**src/rtl/wts_envelope_generator_if.sv**
```systemverilog
// Channel-side bundle for the ADSR envelope generator: key pulses, rate/level registers, level outputs.
// master = channel control / register file side, slave = envelope generator.
interface wts_envelope_generator_if;
    logic        tick;
    logic        key_on;
    logic        key_release;
    logic        key_off;
    logic [15:0] reg_ar;
    logic [15:0] reg_dr;
    logic [15:0] reg_sr;
    logic [15:0] reg_rr;
    logic [7:0]  reg_sl;
    logic [7:0]  envelope;
    logic [2:0]  env_state;
    logic        env_active;

    modport master (
        output tick, key_on, key_release, key_off,
        output reg_ar, reg_dr, reg_sr, reg_rr, reg_sl,
        input  envelope, env_state, env_active
    );

    modport slave (
        input  tick, key_on, key_release, key_off,
        input  reg_ar, reg_dr, reg_sr, reg_rr, reg_sl,
        output envelope, env_state, env_active
    );
endinterface

```
**src/rtl/wts_envelope_generator.sv**
```systemverilog
// Per-channel ADSR envelope: 20-bit level accumulator stepped on tick, key pulses retarget the phase.
// Latency: outputs registered, valid one clk after the key/tick edge.
// No backpressure: key pulses and ticks are consumed the cycle they arrive.
module wts_envelope_generator #(
    parameter int ACC_W = 20
) (
    input  logic                      clk,
    input  logic                      nreset,
    wts_envelope_generator_if.slave   env
);
    typedef enum logic [2:0] {
        ST_IDLE    = 3'd0,
        ST_ATTACK  = 3'd1,
        ST_DECAY   = 3'd2,
        ST_SUSTAIN = 3'd3,
        ST_RELEASE = 3'd4
    } state_t;

    localparam logic [ACC_W-1:0] ACC_MAX = '1;

    state_t             state_q, state_d;
    logic [ACC_W-1:0]   acc_q, acc_d;
    logic               active_q;

    logic [ACC_W-1:0]   rate;
    logic [ACC_W-1:0]   sus_lvl;
    logic [ACC_W:0]     sum;
    logic [ACC_W:0]     diff;
    logic               key_evt;

    assign key_evt = env.key_off | env.key_on | env.key_release;
    assign sus_lvl = {env.reg_sl, {(ACC_W-8){1'b0}}};

    always_comb begin
        rate = '0;
        case (state_q)
            ST_ATTACK:  rate = {{(ACC_W-16){1'b0}}, env.reg_ar};
            ST_DECAY:   rate = {{(ACC_W-16){1'b0}}, env.reg_dr};
            ST_SUSTAIN: rate = {{(ACC_W-16){1'b0}}, env.reg_sr};
            ST_RELEASE: rate = {{(ACC_W-16){1'b0}}, env.reg_rr};
            default:    rate = '0;
        endcase
    end

    // Bit ACC_W of sum is the overflow, of diff the borrow.
    assign sum  = {1'b0, acc_q} + {1'b0, rate};
    assign diff = {1'b0, acc_q} - {1'b0, rate};

    always_comb begin
        state_d = state_q;
        acc_d   = acc_q;
        if (env.key_off) begin
            state_d = ST_IDLE;
            acc_d   = '0;
        end else if (env.key_on) begin
            state_d = ST_ATTACK;
        end else if (env.key_release) begin
            if (state_q == ST_ATTACK || state_q == ST_DECAY || state_q == ST_SUSTAIN)
                state_d = ST_RELEASE;
        end else if (env.tick && !key_evt) begin
            case (state_q)
                ST_ATTACK: begin
                    if (sum[ACC_W]) begin
                        acc_d   = ACC_MAX;
                        state_d = ST_DECAY;
                    end else begin
                        acc_d = sum[ACC_W-1:0];
                    end
                end
                ST_DECAY: begin
                    // A zero rate still lands on sustain once acc is already at/below the target.
                    if (diff[ACC_W] || diff[ACC_W-1:0] <= sus_lvl) begin
                        acc_d   = sus_lvl;
                        state_d = ST_SUSTAIN;
                    end else begin
                        acc_d = diff[ACC_W-1:0];
                    end
                end
                ST_SUSTAIN: begin
                    acc_d = diff[ACC_W] ? '0 : diff[ACC_W-1:0];
                end
                ST_RELEASE: begin
                    // Zero release rate parks the level, even at 0.
                    if (rate != '0) begin
                        if (diff[ACC_W] || diff[ACC_W-1:0] == '0) begin
                            acc_d   = '0;
                            state_d = ST_IDLE;
                        end else begin
                            acc_d = diff[ACC_W-1:0];
                        end
                    end
                end
                default: begin
                    acc_d   = acc_q;
                    state_d = state_q;
                end
            endcase
        end
    end

    always_ff @(posedge clk or negedge nreset) begin
        if (!nreset) begin
            state_q  <= ST_IDLE;
            acc_q    <= '0;
            active_q <= 1'b0;
        end else begin
            state_q  <= state_d;
            acc_q    <= acc_d;
            active_q <= (state_d != ST_IDLE);
        end
    end

    assign env.envelope   = acc_q[ACC_W-1 -: 8];
    assign env.env_state  = state_q;
    assign env.env_active = active_q;
endmodule
```
**src/flat_wrapper.sv**
```systemverilog
// flat-port wrapper written by rule: the top's interface ports become plain ports
module wts_envelope_generator_flat 
#(
    parameter int ACC_W = 20
)
  (clk, nreset, env_tick, env_key_on, env_key_release, env_key_off, env_reg_ar, env_reg_dr, env_reg_sr, env_reg_rr, env_reg_sl, env_envelope, env_env_state, env_env_active);
  wts_envelope_generator_if env_i ();
  input  logic clk;
  input  logic nreset;
  input wire logic [$bits(env_i.tick)-1:0] env_tick;
  input wire logic [$bits(env_i.key_on)-1:0] env_key_on;
  input wire logic [$bits(env_i.key_release)-1:0] env_key_release;
  input wire logic [$bits(env_i.key_off)-1:0] env_key_off;
  input wire logic [$bits(env_i.reg_ar)-1:0] env_reg_ar;
  input wire logic [$bits(env_i.reg_dr)-1:0] env_reg_dr;
  input wire logic [$bits(env_i.reg_sr)-1:0] env_reg_sr;
  input wire logic [$bits(env_i.reg_rr)-1:0] env_reg_rr;
  input wire logic [$bits(env_i.reg_sl)-1:0] env_reg_sl;
  output wire logic [$bits(env_i.envelope)-1:0] env_envelope;
  output wire logic [$bits(env_i.env_state)-1:0] env_env_state;
  output wire logic [$bits(env_i.env_active)-1:0] env_env_active;
  assign env_i.tick = env_tick;
  assign env_i.key_on = env_key_on;
  assign env_i.key_release = env_key_release;
  assign env_i.key_off = env_key_off;
  assign env_i.reg_ar = env_reg_ar;
  assign env_i.reg_dr = env_reg_dr;
  assign env_i.reg_sr = env_reg_sr;
  assign env_i.reg_rr = env_reg_rr;
  assign env_i.reg_sl = env_reg_sl;
  assign env_envelope = env_i.envelope;
  assign env_env_state = env_i.env_state;
  assign env_env_active = env_i.env_active;
  wts_envelope_generator #(.ACC_W(ACC_W)) u_core (.clk(clk), .nreset(nreset), .env(env_i));
endmodule
```
**config.mk**
```make
export PLATFORM = asap7
export DESIGN_NAME = wts_envelope_generator_flat
export DESIGN_NICKNAME = d
export VERILOG_FILES = /design/src/rtl/wts_envelope_generator_if.sv /design/src/rtl/wts_envelope_generator.sv /design/src/flat_wrapper.sv
export SDC_FILE = /design/constraint.sdc
export NUM_CORES = 1
export LEC_CHECK = 0
export ABC_AREA = 1
export ABC_CLOCK_PERIOD_IN_PS = 910
export BUFFER_PORTS_ARGS = -buffer_cell BUFx2_ASAP7_75t_R
export CAP_MARGIN = 10
export CORE_ASPECT_RATIO = 1.5
export CORE_MARGIN = 1
export CORE_UTILIZATION = 50
export CORNER = TC
export CTS_BUF_LIST = BUFx4_ASAP7_75t_R BUFx8_ASAP7_75t_R BUFx16f_ASAP7_75t_R
export DETAILED_ROUTE_END_ITERATION = 10
export PLACE_DENSITY = 0.69
export SKIP_CTS_REPAIR_TIMING = 1
export SLEW_MARGIN = 0
export SYNTH_ARGS = -nofsm -noshare
export SYNTH_HDL_FRONTEND = slang
export SYNTH_SLANG_ARGS = --single-unit
```
**constraint.sdc**
```tcl
# times in ps, capacitances in fF
create_clock -name clk -period 910 [get_ports clk]
set_clock_uncertainty 10 [all_clocks]
set_input_delay 45.5 -clock clk [delete_from_list [all_inputs] [get_ports clk]]
set_output_delay 45.5 -clock clk [all_outputs]
set_load 10 [all_outputs]
```
# Word level (Yosys, flattened, before mapping)
# Cells that the tools add are included.
word_totals:
  out_inout_bits: 12
  reg_bits: 24
  elab_cells: 48
  input_bits: 78
op_classes:
  n_bitwise: 2
  reduce_logical: 12
  magnitude_cmp: 1
  add_sub_neg: 2
  eq_ne: 7
  n_mux: 21
ops:
  columns: ["cell", "count"]
  rows:
  - ["two-way mux 20 bit", 9]
  - ["one-hot mux 20 bit (4 select lines)", 1]
  - ["one-hot mux 16 bit (4 select lines)", 1]
  - ["two-way mux 3 bit", 9]
  - ["adder 20 x 16 -> 21 bit", 1]
  - ["subtractor 20 x 16 -> 21 bit", 1]
  - ["less-or-equal comparator 20 bit", 1]
  - ["zero test 20 bit", 1]
  - ["nonzero test 20 bit", 1]
  - ["one-hot mux 3 bit (3 select lines)", 1]
  - ["== test 3 x 2 -> 1 bit (second input constant)", 2]
  - ["AND reduction 5 bit", 1]
  - ["nonzero test 5 bit", 1]
  - ["logical OR 1 bit", 4]
  - ["!= test 2 x 1 -> 1 bit (second input constant)", 2]
  - ["== test 3 x 1 -> 1 bit (second input constant)", 1]
  - ["== test 3 bit (second input constant)", 1]
  - ["!= test 3 x 2 -> 1 bit (second input constant)", 1]
  - ["nonzero test 3 bit", 1]
  - ["OR 1 bit", 2]
  - ["nonzero test 2 bit", 1]
  - ["logical AND 1 bit", 1]
  - ["zero test 1 bit", 1]

# Depth between registers and ports, before layout
# Gate-level depths: netlist of the first run.
logic_depth:
  depth_word: 13
  ltp_mapped: 28
  depth_no_buf: 26

# Worst setup path after synthesis of the first run
# No wires, ideal clock.
synth_path:
  kind: "flip-flop to flip-flop"
  from: "reg u_core.state_q[0] (netlist: u_core.env.env_state[0])"
  to: "reg u_core.acc_q[10]"
  arrival_ps: 693.7
  path_buffers: 3
  period_less_slack_ps: 732.0
  setup_time_ps: 28.3
  path_stages_with_launch: 27
  required_ps: 871.7
  slack_ps: 178.0
  path_cell_list: "DFFASRHQNx1 BUFx12f NAND3x2 BUFx12f NOR2x1 NOR2x2 NAND2x1 NOR2x2 NOR2x1 OA21x2 FAx1 INVx1 FAx1 INVx1 FAx1 AO21x1 AO21x1 AOI21x1 NOR2x1 OR3x1 OA21x2 NAND2x1 AO21x1 AND2x2 BUFx2 AO21x1 OAI21x1"
synth_via:
  elab_chain_len: 12
  word_cells_on_any_way: 25
  cone_classes: "add/sub: 2; order compare: 1; eq/ne: 5; mux: 11; reduce/logical: 6"
synth_rtl:
  columns: ["element", "line", "source"]
  rows:
  - ["start: declaration", "wts_envelope_generator.sv:21", "state_t state_q, state_d;"]
  - ["start signal: assignment", "wts_envelope_generator.sv:107", "state_q <= state_d;"]
  - ["branches (longest 12 deep; another with subtractor 20 x 16 -> 21 bit)", null, null]
  - ["end signal: assignment", "wts_envelope_generator.sv:104", "acc_q <= '0;"]
  - ["end signal: assignment", "wts_envelope_generator.sv:108", "acc_q <= acc_d;"]
  - ["end: declaration", "wts_envelope_generator.sv:22", "logic [ACC_W-1:0] acc_q, acc_d;"]
# Several ways; the timed one is not identified. The select of a mux whose other input is x is not followed.
# A chain may end at the register's enable or synchronous reset.

# Worst setup path in the final report of the first run
layout_path:
  from: "reg u_core.state_q[1] (netlist: u_core.env.env_state[1])"
  to: "reg u_core.active_q (netlist: u_core.env.env_active)"
layout_via:
  elab_chain_len: 13
  word_cells_on_any_way: 25
  cone_classes: "add/sub: 2; order compare: 1; eq/ne: 4; mux: 11; reduce/logical: 7"
layout_rtl:
  columns: ["element", "line", "source"]
  rows:
  - ["branches (longest 9 deep; another with subtractor 20 x 16 -> 21 bit)", null, null]
  - ["two-way mux 3 bit *", "wts_envelope_generator.sv:57", "end else if (env.key_release) begin"]
  - ["two-way mux 3 bit *", "wts_envelope_generator.sv:55", "end else if (env.key_on) begin"]
  - ["two-way mux 3 bit *", "wts_envelope_generator.sv:52", "if (env.key_off) begin"]
  - ["nonzero test 3 bit *", "wts_envelope_generator.sv:109", "active_q <= (state_d != ST_IDLE);"]
  - ["end signal: assignment", "wts_envelope_generator.sv:109", null]
  - ["end: declaration", "wts_envelope_generator.sv:23", "logic active_q;"]
# Every way passes the cells marked *.

==> impl_metrics.toml, run 1 <==
[status]
status = "complete, no violations"

[sta]
tns_ps = 0
worst_slew_pin_slew_ps = 194
hold_viol = 0
clock.fmax_mhz = 1200
worst_slack_ps = 76.3
finalMaxSlewViolations = 0
finalCriticalPeriod_ps = 834
fin_crit_sh_pct = 91.6
rsz0062_at_grt = "false"
hold_ws_ps = 5.92
maxSlewHeadroom_pct = 39.5
setup_violations = 0

[cts]
htreeDepth = 1
cts_inserted_buffers = 3
clockBufferDepth = 2
clk_pin_slew_ps = 27
clock_sinks = 24
tritoncts = "done"
cts_root_buffer = "BUFx4"
clock_latency_ps = 57

[setup_path]
r2r_start = "u_core.env.env_state[1]"
path_class = "reg2reg"
crit_slowest_cell = "DFFASRHQNx1"
arrival_ps = 865
cp.required_ps = 941
cp_num_cells = 25
cp_max_fo = 18
crit_path_max_incr_delay_ps = 115
crit_path_frequent_cell = "AO21x1"
cp_num_buf_inv = 3
r2r_slack_ps = 76
rr_worst_depth = 25
critPathTopFamily = "compound AO/OA/AOI/OAI gates"
cp-end-kind = "flop"
rr_endpoint = "u_core.env.env_active"
cp-startpoint = "u_core.env.env_state[1]"
start_kind = "flop"
cp-endpoint = "u_core.env.env_active"

[logic_synthesis]
syn_inst = 945
synth_seq_cells = 24
synth_flop_cell = "DFFASRHQNx1"
yosysWarnings = 1
synth_seq_area_share_pct = 8.98
synth_area_per_cell_um2 = 0.107
synthDistinctLibCells = 37
synthesis.area_um2 = 101
ys_async_sr_fraction_pct = 100

[route]
drtIter0Drc = 79
vias = 7895
post-route-drc-count = 0
viasPerCell = 6.78
wl_mm = 2.42
wire_per_inst_um = 2.08
drt-pass1-iter-count = 4
ant_nets = 0

[flow_run]
drv_cap = 0

[placement]
numPortBuffers = 89
hpwl_mm = 2.16
pre_cts_ws_ps = 81.1
place_congestion = 0.602

[power_and_ir_drop]
peakVddDrop_v = 0.000482
p_leak_nw = 92.0
pwr_density_cell_mw_per_mm2 = 1400
p_total_uw = 154

[hold_path]
hold_path.class = "in2reg"
holdPathStages = 4

[floorplanning]
ios = 90
num_rows = 64
dieArea_um2 = 265
die_height_um = 19.4
core_area_um2 = 200
die_w_um = 13.6
initial_core_util_pct = 50.8

[global_routing]
grt_max_degree = 25
gr-usage-all-layers_pct = 11.3
grt_overflow = 0
grt_pass1_wl_mm = 3.75
grt_pass1_vias = 7386

[cells_and_area]
areaGrowthSynthToFinish_pct = 8.53
nets = 1121
drive_gt1_share_pct = 20.6
nFillCells = 1201
diodes = 0
cell usage in the layout, fill, tap and decap left out, types with 24 or more instances in the layout:
cell type	instances
XOR2x2	32
NOR3x1	28
AOI21x1	90
OAI21x1	114
INVx1	168
BUFx2	90
NOR2x1	137
DFFASRHQNx1	24
AO21x1	37
NAND2x1	114
TIEHIx1	24
NAND3x1	39
cell families (layout without fill, tap and decap cells):
family,count (synthesis),in the layout,synth area share (%)
other,1,24,0.0432
AO/OA/AOI/OAI,271,271,30.6
adder cells (fa/ha/maj),7,7,1.27
AND/OR/NAND/NOR,399,399,42.1
buffers and inverters,207,275,11.3
XOR/XNOR,36,36,5.74
flip-flops,24,24,8.98
registers in the layout (all words and copies together), names as in the netlist:
signal,count
u_core.env.env_active,1
u_core.env.env_state,3
u_core.acc_q,20
power by group:
| group | switching, mW | internal (mW) | total (mW) |
|---|---|---|---|
| clock | 0.0103 | 0.00607 | 0.0163 |
| combinational | 0.0767 | 0.0424 | 0.119 |
| sequential | 0.000814 | 0.0181 | 0.0189 |
| total | 0.0878 | 0.0666 | 0.154 |
through the flow:
stage                     instance area (um^2)  util (%)  std cells
after detailed placement                   110      54.9       1160
after CTS                                  110      55.1       1163
final                                      110      55.1       1164
after global routing                       110      55.1       1164
after floorplan                            102         -        968
after global placement                     110      54.9       1160
worst min-delay path by stage:
stage | start | endpoint | slack [ps]
after global placement | nreset | u_core.acc_q[3] | 60
after detailed placement | nreset | u_core.acc_q[3] | 60
after CTS | nreset | u_core.acc_q[0] | -4
final | env_key_off | u_core.env.env_state[0] | 6
after floorplan | nreset | u_core.acc_q[0] | 14
after global routing | env_key_off | u_core.env.env_state[0] | 5
cell usage after synthesis (4+ instances only):
cell / count / share of area, %
NOR2x1: 137 / 12
XOR2x2: 32 / 5.1
INVx1: 168 / 7.2
AOI21x1: 90 / 10
NAND2x1: 114 / 9.8
OA21x2: 11 / 1.1
NAND2x2: 16 / 2.3
FAx1: 5 / 1.0
OAI22x1: 16 / 2.3
BUFx2: 17 / 1.2
NOR3x1: 28 / 4.4
AND2x2: 23 / 2.0
AND3x1: 8 / 0.69
BUFx12f: 4 / 1.0
NOR2x2: 15 / 2.2
DFFASRHQNx1: 24 / 9.0
AND4x1: 9 / 0.91
OAI21x1: 114 / 13
BUFx6f: 4 / 0.58
INVx2: 5 / 0.29
NAND3x1: 39 / 6.2
AO21x1: 37 / 3.2
NAND3x2: 4 / 1.2
tightest hold or removal path, cell delays in order:
cell     delay (ps)
BUFx2            15
INVx1            11
OAI21x1          10
INVx1             7
routing by layer:
layer  track usage [%]  wire length (um)  vias up
M7                   0                 0        -
M6                   0                 0        0
M4                1.43               151       63
M2                23.0               801     4314
M5                2.61                82        0
M1                   -                 -     3171
M3                26.8              1390      347
cell type report:
class / count / area [um^2] / area share [%]
well taps: 128 / 3.73 / 3.39
multi-input cells: 713 / 80.7 / 73.4
inverters: 176 / 7.99 / 7.26
repair buffers: 96 / 7.09 / 6.44
flip-flops and latches: 24 / 9.10 / 8.27
clock buffers: 3 / 0.306 / 0.278
tie cells: 24 / 1.05 / 0.954
Note: power is estimated with default switching activity, not from simulation.
==> run 2, diff against run 1 <==
- ABC_AREA: 1 -> not set
- PLACE_DENSITY: 0.69 -> 0.7
==> impl_metrics.toml, run 2 <==
[setup_path]
cp_num_buf_inv = 4
rr_endpoint = "u_core.acc_q[12]"
crit_slowest_cell = "DFFASRHQNx1"
start_kind = "flop"
cp_max_fo = 16
cp-end-kind = "flop"
rr_worst_depth = 25
cp_num_cells = 25
critPathTopFamily = "compound AO/OA/AOI/OAI gates"
cp.required_ps = 941
crit_path_max_incr_delay_ps = 95
arrival_ps = 914
path_class = "reg2reg"
r2r_slack_ps = 27
r2r_start = "u_core.env.env_state[0]"

[hold_path]
holdPathStages = 2
min_from = "env_key_off"
hold_path.class = "in2reg"
min_to = "u_core.env.env_state[1]"

[route]
drt-pass1-iter-count = 4
wire_per_inst_um = 2.60
ant_nets = 0
post-route-drc-count = 0
vias = 6806
drtIter0Drc = 168
viasPerCell = 8.11
wl_mm = 2.18

[logic_synthesis]
synth_seq_area_share_pct = 12.1
synth_area_per_cell_um2 = 0.117
yosysWarnings = 1
synth_seq_cells = 24
synthesis.area_um2 = 75.4
syn_inst = 643
synthDistinctLibCells = 52
synth_largest_area_cell = "DFFASRHQNx1"
ys_async_sr_fraction_pct = 100
synth.most_common_cell = "AO21x1"
synth_top_area_share_pct = 12.1
synth_area_leaders = "DFFASRHQNx1 (12%), XNOR2x2 (7.0%), AO21x1 (6.5%)"
synth_flop_cell = "DFFASRHQNx1"
yosys-top-cells-count = "AO21x1 (56), INVx1 (55), AND2x2 (53)"

[status]
status = "complete, no violations"

[sta]
maxSlewHeadroom_pct = 55.6
fin_crit_sh_pct = 97.0
worst_slew_pin_slew_ps = 142
finalCriticalPeriod_ps = 883
tns_ps = 0
setup_violations = 0
clock.fmax_mhz = 1130
finalMaxSlewViolations = 0
rsz0062_at_grt = "false"
hold_viol = 0

[cts]
tritoncts = "done"
clockBufferDepth = 2
clk_pin_slew_ps = 30
cts_root_buffer = "BUFx4"
clock_sinks = 24
cts_inserted_buffers = 3
clock_latency_ps = 57
htreeDepth = 1

[floorplanning]
die_height_um = 17.0
core_area_um2 = 148
ios = 90
die_w_um = 12.0
initial_core_util_pct = 50.8
dieArea_um2 = 205
num_rows = 55

[power_and_ir_drop]
power.share.sequential_pct = 14.8
p_total_uw = 134
peakVddDrop_v = 0.000710
p_leak_nw = 73.6
p_clk_share_pct = 13.4
switching_power_uw = 64.0
pwr_density_cell_mw_per_mm2 = 1600
internal_power_uw = 70.1
combPwrFrac_pct = 71.8
swShare_pct = 47.7

[global_routing]
grt_pass1_vias = 6301
grt_max_degree = 25
grt_overflow = 0
gr-usage-all-layers_pct = 12.7
grt_pass1_wl_mm = 3.29

[cells_and_area]
nets = 813
fin_util_pct = 56.5
areaGrowthSynthToFinish_pct = 11.1
final_cell_mix = "BUFx2 (91), AO21x1 (56), INVx1 (55)"
largest-register = "u_core.acc_q"
diodes = 0
drive_gt1_share_pct = 43.1
final_cells = 839
nFillCells = 864
layout_commonest_cell = "BUFx2"
largest_reg_flops = 20

[flow_run]
drv_cap = 0

[placement]
numPortBuffers = 89
hpwl_mm = 1.81
place_congestion = 0.621
dp_cells = 833
-- run 2: worst register-to-register path, stage by stage, from the launching register on --
cell         delay [ps]
DFFASRHQNx1          95
AND2x4               39
AND2x4               34
AO32x1               41
OR2x2                28
INVx1                24
MAJx2                39
MAJx2                31
FAx1                 21
INVx1                20
FAx1                 24
INVx1                25
FAx1                 38
INVx1                24
AO21x1               30
AO21x1               32
AO31x2               26
AO221x1              31
OA211x2              41
AO211x2              29
AO21x1               33
OR2x2                34
AND2x2               36
AO21x1               34
OA33x2               40
OAI21x1              10
-- run 2: kinds of logic (layout without fill, tap and decap cells) --
kind of cell / Yosys count / count (layout) / share of synthesized area, %
other: 1 / 24 / 0.0580
adder cells (fa/ha/maj): 27 / 27 / 5.18
AND/OR/NAND/NOR: 241 / 241 / 30.7
XOR/XNOR: 41 / 41 / 8.72
flip-flops: 24 / 24 / 12.1
buffers and inverters: 96 / 159 / 8.02
AO/OA/AOI/OAI: 213 / 213 / 35.3
-- run 2: worst max-delay path by stage --
stage	slack [ps]	endpoint	from
floorplan	58	u_core.acc_q[12]	u_core.env.env_state[1]
global placement	48	u_core.acc_q[12]	u_core.env.env_state[0]
detailed placement	34	u_core.acc_q[12]	u_core.env.env_state[0]
CTS	35	u_core.acc_q[12]	u_core.env.env_state[0]
global route	5	u_core.acc_q[12]	u_core.env.env_state[0]
finish	27	u_core.acc_q[12]	u_core.env.env_state[0]
-- run 2: through the flow --
step | setup WS (ps) | cell area, um^2 | hold WS, ps
final | 27.1 | 83.8 | 3.50
after floorplan | 58.0 | 76.4 | 14.3
after detailed placement | 33.8 | 83.2 | 56.4
after CTS | 34.6 | 83.6 | -10.2
after global placement | 47.5 | 83.2 | 56.6
after global routing | 5.03 | 83.8 | 3.44
-- run 2: power groups by stage --
stage          registers (mW)  clock network (mW)  logic [mW]
2_1_floorplan          0.0197                   0      0.0809
3_3_place_gp           0.0204                   0      0.0943
3_5_place_dp           0.0204                   0      0.0951
4_1_cts                0.0198              0.0183      0.0953
5_1_grt                0.0199              0.0188      0.0994
6_report               0.0198              0.0179      0.0964
-- run 2: metal layers --
layer | share of wire (%) | vias to the layer above | global-route usage (%) | wire [um]
M6 | 0 | 0 | 0 | 0
M3 | 54 | 526 | 29.8 | 1190
M7 | 0 | - | 0 | 0
M2 | 30 | 3683 | 23.4 | 653
M5 | 5.4 | 0 | 5.03 | 117
M4 | 10 | 77 | 2.65 | 221
M1 | - | 2520 | - | -
-- run 2: final cells by class --
| cell class | instances | area (um^2) | area share [%] |
|---|---|---|---|
| well taps | 110 | 3.21 | 3.83 |
| inverters | 58 | 2.65 | 3.17 |
| tie cells | 24 | 1.05 | 1.25 |
| multi-input cells | 522 | 60.2 | 71.9 |
| flip-flops and latches | 24 | 9.10 | 10.9 |
| clock inverters | 1 | 0.0729 | 0.0870 |
| clock buffers | 3 | 0.306 | 0.366 |
| repair buffers | 97 | 7.16 | 8.55 |
